--- src/rtl/branch_predict_unit.sv ---
// branch_predict_unit: direct-mapped BTB with 2-bit counters, trained by resolved branches,
// raising a registered redirect whenever the carried prediction was wrong.
module branch_predict_unit #(
    parameter int ENTRIES = 16
) (
    input  logic        clk,
    input  logic        resetn,
    input  logic        flush,
    input  logic [31:0] lookup_pc,
    output logic        pred_taken,
    output logic [31:0] pred_target,
    input  logic        upd_valid,
    input  logic [31:0] upd_pc,
    input  logic        upd_taken,
    input  logic [31:0] upd_target,
    input  logic        upd_pred_taken,
    input  logic [31:0] upd_pred_target,
    output logic        mispredict,
    output logic [31:0] redirect_pc,
    output logic [31:0] mispredict_cnt
);
    localparam int IDX_W = $clog2(ENTRIES);
    localparam int TAG_W = 30 - IDX_W;

    logic [ENTRIES-1:0]             valid;
    logic [ENTRIES-1:0][TAG_W-1:0]  tag;
    logic [ENTRIES-1:0][31:0]       target;
    logic [ENTRIES-1:0][1:0]        ctr;
    logic [IDX_W-1:0]               l_idx, u_idx;
    logic [TAG_W-1:0]               l_tag, u_tag;
    logic                           l_hit, u_hit, mp, unused_bits;
    logic [1:0]                     u_ctr;

    assign {l_tag, l_idx} = lookup_pc[31:2];
    assign {u_tag, u_idx} = upd_pc[31:2];
    assign unused_bits    = ^lookup_pc[1:0];

    // Lookup reads pre-update state; no bypass from a same-cycle write.
    assign l_hit       = valid[l_idx] && tag[l_idx] == l_tag;
    assign pred_taken  = l_hit && ctr[l_idx][1];
    assign pred_target = l_hit ? target[l_idx] : '0;

    assign u_hit = valid[u_idx] && tag[u_idx] == u_tag;
    assign u_ctr = !u_hit ? 2'b10 :
                   upd_taken ? (ctr[u_idx] == 2'b11 ? 2'b11 : ctr[u_idx] + 2'd1) :
                               (ctr[u_idx] == 2'b00 ? 2'b00 : ctr[u_idx] - 2'd1);
    assign mp    = upd_valid && (upd_taken != upd_pred_taken ||
                                 (upd_taken && upd_target != upd_pred_target));

    always_ff @(posedge clk or negedge resetn) begin
        if (!resetn) begin
            valid          <= '0;
            tag            <= '0;
            target         <= '0;
            ctr            <= {ENTRIES{2'b01}};
            mispredict     <= 1'b0;
            redirect_pc    <= '0;
            mispredict_cnt <= '0;
        end else begin
            mispredict <= mp;
            if (mp) begin
                redirect_pc    <= upd_taken ? upd_target : upd_pc + 32'd8;
                mispredict_cnt <= mispredict_cnt + 32'd1;
            end
            if (flush)
                valid <= '0;
            else if (upd_valid && (u_hit || upd_taken)) begin
                valid[u_idx] <= 1'b1;
                tag[u_idx]   <= u_tag;
                ctr[u_idx]   <= u_ctr;
                if (upd_taken)
                    target[u_idx] <= upd_target;
            end
        end
    end
endmodule

--- config.mk ---
export PLATFORM = asap7
export DESIGN_NAME = branch_predict_unit
export DESIGN_NICKNAME = d
export VERILOG_FILES = /design/src/rtl/branch_predict_unit.sv
export SDC_FILE = /design/constraint.sdc
export NUM_CORES = 2
export LEC_CHECK = 0
export BUFFER_PORTS_ARGS = -buffer_cell BUFx2_ASAP7_75t_R
export CAP_MARGIN = 5
export CORE_ASPECT_RATIO = 0.9
export CORE_UTILIZATION = 40
export CORNER = TC
export DETAILED_ROUTE_END_ITERATION = 7
export PLACE_DENSITY = 0.58
export SYNTH_ARGS = -nofsm -noshare
export SYNTH_HDL_FRONTEND = slang
export SYNTH_SLANG_ARGS = --single-unit
--- constraint.sdc ---
# times in ps, capacitances in fF
create_clock -name clk -period 980 [get_ports clk]
set_input_delay 294 -clock clk [delete_from_list [all_inputs] [get_ports clk]]
set_output_delay 294 -clock clk [all_outputs]
set_load 1 [all_outputs]
==> results.py <==
metrics = {
    "setup_path": {
        "worst_setup_path_end_kind": "output pin",
        "critPathArrivalTime_ps": 763,
        "maximum_fanout_encountered_on_the_critical_timing_path": 89,
        "worst_ep_required_time_ps": 686,
        "crit_type": "input port to output pin",
        "timing.critical_path.from_type": "input port",
        "reg2reg_setup_slack_ps": 382,
    },
    "timing": {
        "finalCritPeriodShare_pct": 108,
        "rsz0062_at_grt": "true",
        "slew_headroom_pct": 6.32,
        "worst_clock_skew_ps": 18.6,
        "fmaxAchievable_mhz": 946,
        "final_hold_viol_count": 0,
        "slew_violations": 0,
        "setup_slack_ps": -76.7,
        "worst_slew_pin_slew_ps": 300,
        "final_worst_path_period_need_ps": 1057,
        "final-setup-viol-count": 33,
        "setup_tns_ps": -2252,
    },
    "clocking": {
        "cts_tree": "done",
        "h_tree_lvls": 2,
        "cts.path.max_buffers": 3,
        "cts.root.buffer_cell": "BUFx16f_ASAP7_75t_R",
        "clkLatencyLatePin_ps": 108,
        "cts_inserted_buffers": 60,
        "hold_fix_buffers_at_cts": 0,
        "clkTransAtPathRegs_ps": 16,
        "clkSinkCount": 1041,
    },
    "power": {
        "design_power_total_uw": 3820,
        "leakage_uw": 0.729,
        "ir_worst_vdd_uv": 2320,
        "p_per_area_nw_per_um2": 3720,
    },
    "synth": {
        "syn_inst": 7000,
        "post_synth_num_cell_types": 43,
        "syn_area_um2": 929,
        "yosys_warnings": 1,
        "synth_area_per_cell_um2": 0.133,
        "synthArstFlopShare_pct": 100,
        "synth_largest_area_cell": "DFFASRHQNx1_ASAP7_75t_R",
        "synth_ff_type": "DFFASRHQNx1_ASAP7_75t_R",
        "synth_sequential_area_ratio_pct": 42.5,
        "synth.top_cell.area_share_pct": 42.5,
        "synth-seq-cells": 1041,
        "synth_area_leaders": "DFFASRHQNx1_ASAP7_75t_R 42%, OA211x2_ASAP7_75t_R 8.4%, NAND2x1_ASAP7_75t_R 7.2%",
    },
    "grt": {
        "first_global_vias": 60900,
        "grt-ovfl-total": 0,
        "grt_max_degree": 174,
        "global_route.usage.total_pct": 13.7,
        "wire_length_of_the_first_global_routing_pass_um": 41500,
    },
    "floorplanning": {
        "die_width_um": 52.8,
        "io_pins": 232,
        "fp.dieH_um": 47.7,
        "core_um2": 2320,
        "die_area_um2": 2520,
        "initial_utilization_pct": 40.1,
        "rows": 169,
    },
    "placed_design": {
        "routabilityCongestion": 0.616,
        "place_worst_setup_slack_ps": -90.2,
        "place.port_buffers": 229,
        "placed_cells": 8370,
        "place.detailed.hpwl_um": 18700,
    },
    "route": {
        "drt-vias-per-instance": 8.74,
        "antenna_violating_nets_left": 0,
        "total_number_of_vias": 74200,
        "drtPass1Iterations": 5,
        "drcViolationCount": 0,
        "post_drt_wl_per_cell_um": 3.52,
        "detailedRoute.firstIterationViolations": 2235,
        "detail_route.wirelength_um": 29900,
    },
    "cells_and_area": {
        "final_layout_size_suffix_gt1_share_pct": 25.8,
        "num-nets-final": 8074,
        "area_growth_syn_to_layout_pct": 10.4,
        "antennaDiodeCount": 0,
        "post_layout_nonfiller_instances": 8500,
    },
    "status": {
        "violations": "negative setup slack",
        "outcome": "complete, but fails checks",
    },
    "job": {
        "maxCapViolCount": 0,
    },
    "worst_hold_path": {
        "worstHoldPathType": "flip-flop to flip-flop",
    },
}
## kinds of logic after synthesis
| family | Yosys count | synth area share [%] |
|---|---|---|
| compound gates | 2118 | 24.1 |
| xor+xnor | 97 | 1.67 |
| fa+ha+maj | 2 | 0.0282 |
| buf+inv | 1362 | 8.90 |
| flops | 1041 | 42.5 |
| other cells | 1 | 0.00471 |
| simple gates | 2379 | 22.8 |
## per-stage QoR
step                cell area [µm²]  utilization [%]  hold slack (ps)
floorplan                       975                -             59.2
global placement                985             42.5             62.7
detailed placement              985             42.5             62.2
CTS                            1020             44.2             62.1
global route                   1030             44.3             64.6
finish                         1030             44.3             62.7
## cells in the final DEF (no fill, tap or decap), types with 9 or more instances in the layout
cell                     netlist  routed
BUFx12f_ASAP7_75t_R            0      17
AND4x1_ASAP7_75t_R            30      29
OR4x1_ASAP7_75t_R             50      50
BUFx2_ASAP7_75t_R            590     209
OR5x1_ASAP7_75t_R             13      13
AND5x1_ASAP7_75t_R            24      24
OA21x2_ASAP7_75t_R           508     508
OA22x2_ASAP7_75t_R             9       9
OR3x1_ASAP7_75t_R            670     670
NOR3x1_ASAP7_75t_R            19      19
BUFx6f_ASAP7_75t_R            18      93
INVx3_ASAP7_75t_R              0       9
OA211x2_ASAP7_75t_R          669     669
AOI211x1_ASAP7_75t_R          12      12
BUFx10_ASAP7_75t_R             0      27
DFFASRHQNx1_ASAP7_75t_R     1041    1041
OR2x2_ASAP7_75t_R             21      21
BUFx8_ASAP7_75t_R              0      11
XNOR2x2_ASAP7_75t_R           94      94
OAI21x1_ASAP7_75t_R          151     151
AO32x1_ASAP7_75t_R             9       9
AND3x1_ASAP7_75t_R           143     143
INVx4_ASAP7_75t_R              0       9
BUFx24_ASAP7_75t_R             0      58
AND2x2_ASAP7_75t_R            76      76
AO21x1_ASAP7_75t_R           643     638
INVx1_ASAP7_75t_R            673     666
NOR2x1_ASAP7_75t_R           562     560
BUFx3_ASAP7_75t_R             63     187
TIEHIx1_ASAP7_75t_R            1    1041
AOI21x1_ASAP7_75t_R           77      77
NAND2x1_ASAP7_75t_R          765     761
## cells in the mapped netlist (all sizes together) (30+ instances only)
cell type  count
INV          673
BUF          689
AO21         644
NAND2        766
AND2          76
OA211        669
AOI21         77
XNOR2         94
NOR2         562
AND3         143
DFFASRHQN   1041
OR4           50
OAI21        151
OA21         508
AND4          30
OR3          670
## worst paths after layout
check,startpoint,to,cells past startpoint
setup / recovery,lookup_pc[2],pred_target[7],10
hold / removal,mispredict_cnt[25],mispredict_cnt[25],1
setup reg to reg,tag[83],tag[101],11
hold reg to reg,mispredict_cnt[25],mispredict_cnt[25],1
max in group asynchronous,resetn,tag[51],2
min in group asynchronous,resetn,target[227],1
## metal layers
layer	global-route usage (%)	part of all wire, %	routed length [µm]
M5	2.35	2.6	774
M7	0	0	0
M6	0	0.067	20
M3	26.1	45	13600
M4	5.03	16	4710
M2	34.0	36	10800
## worst max-delay path: stages
cell	delay, ps
BUFx16f_ASAP7_75t_R	19
BUFx12f_ASAP7_75t_R	27
BUFx6f_ASAP7_75t_R	26
BUFx10_ASAP7_75t_R	47
BUFx24_ASAP7_75t_R	70
OA211x2_ASAP7_75t_R	67
OR3x1_ASAP7_75t_R	30
AND3x1_ASAP7_75t_R	19
OA21x2_ASAP7_75t_R	25
BUFx6f_ASAP7_75t_R	17
## sequential cells by signal, indices dropped and copies added, names as in the netlist
register and cells:
mispredict 1, tag 416, mispredict_cnt 32, target 512, redirect_pc 32, ctr 32, valid 16
## report_power, final
group / switching (µW) / internal, µW / leakage [µW]
logic: 497 / 515 / 0.484
clock network: 496 / 712 / 0.0525
registers: 182 / 1410 / 0.192
## layout make-up
cell class                      count  area, µm²
Inverter                          673       29.7
Sequential cell                  1041        395
Clock inverter                     22       3.25
Timing Repair Buffer              526       55.0
Tie cell                         1041       45.5
Fill cell                       11900       1290
Timing Repair inverter              1     0.0875
Multi-Input combinational cell   4596        452
Clock buffer                       91       30.8
Tap cell                          509       14.8
## repair_timing
| item | 4_1_cts | 5_1_grt |
|---|---|---|
| gates cloned | 11 | 1 |
| pin swaps | 7 | 11 |
| gates resized for setup | 80 | 8 |
| setup buffers | 3 | 0 |
| setup endpoints to repair | 33 | 33 |
No activity file was read; power rests on OpenSTA's default activity.
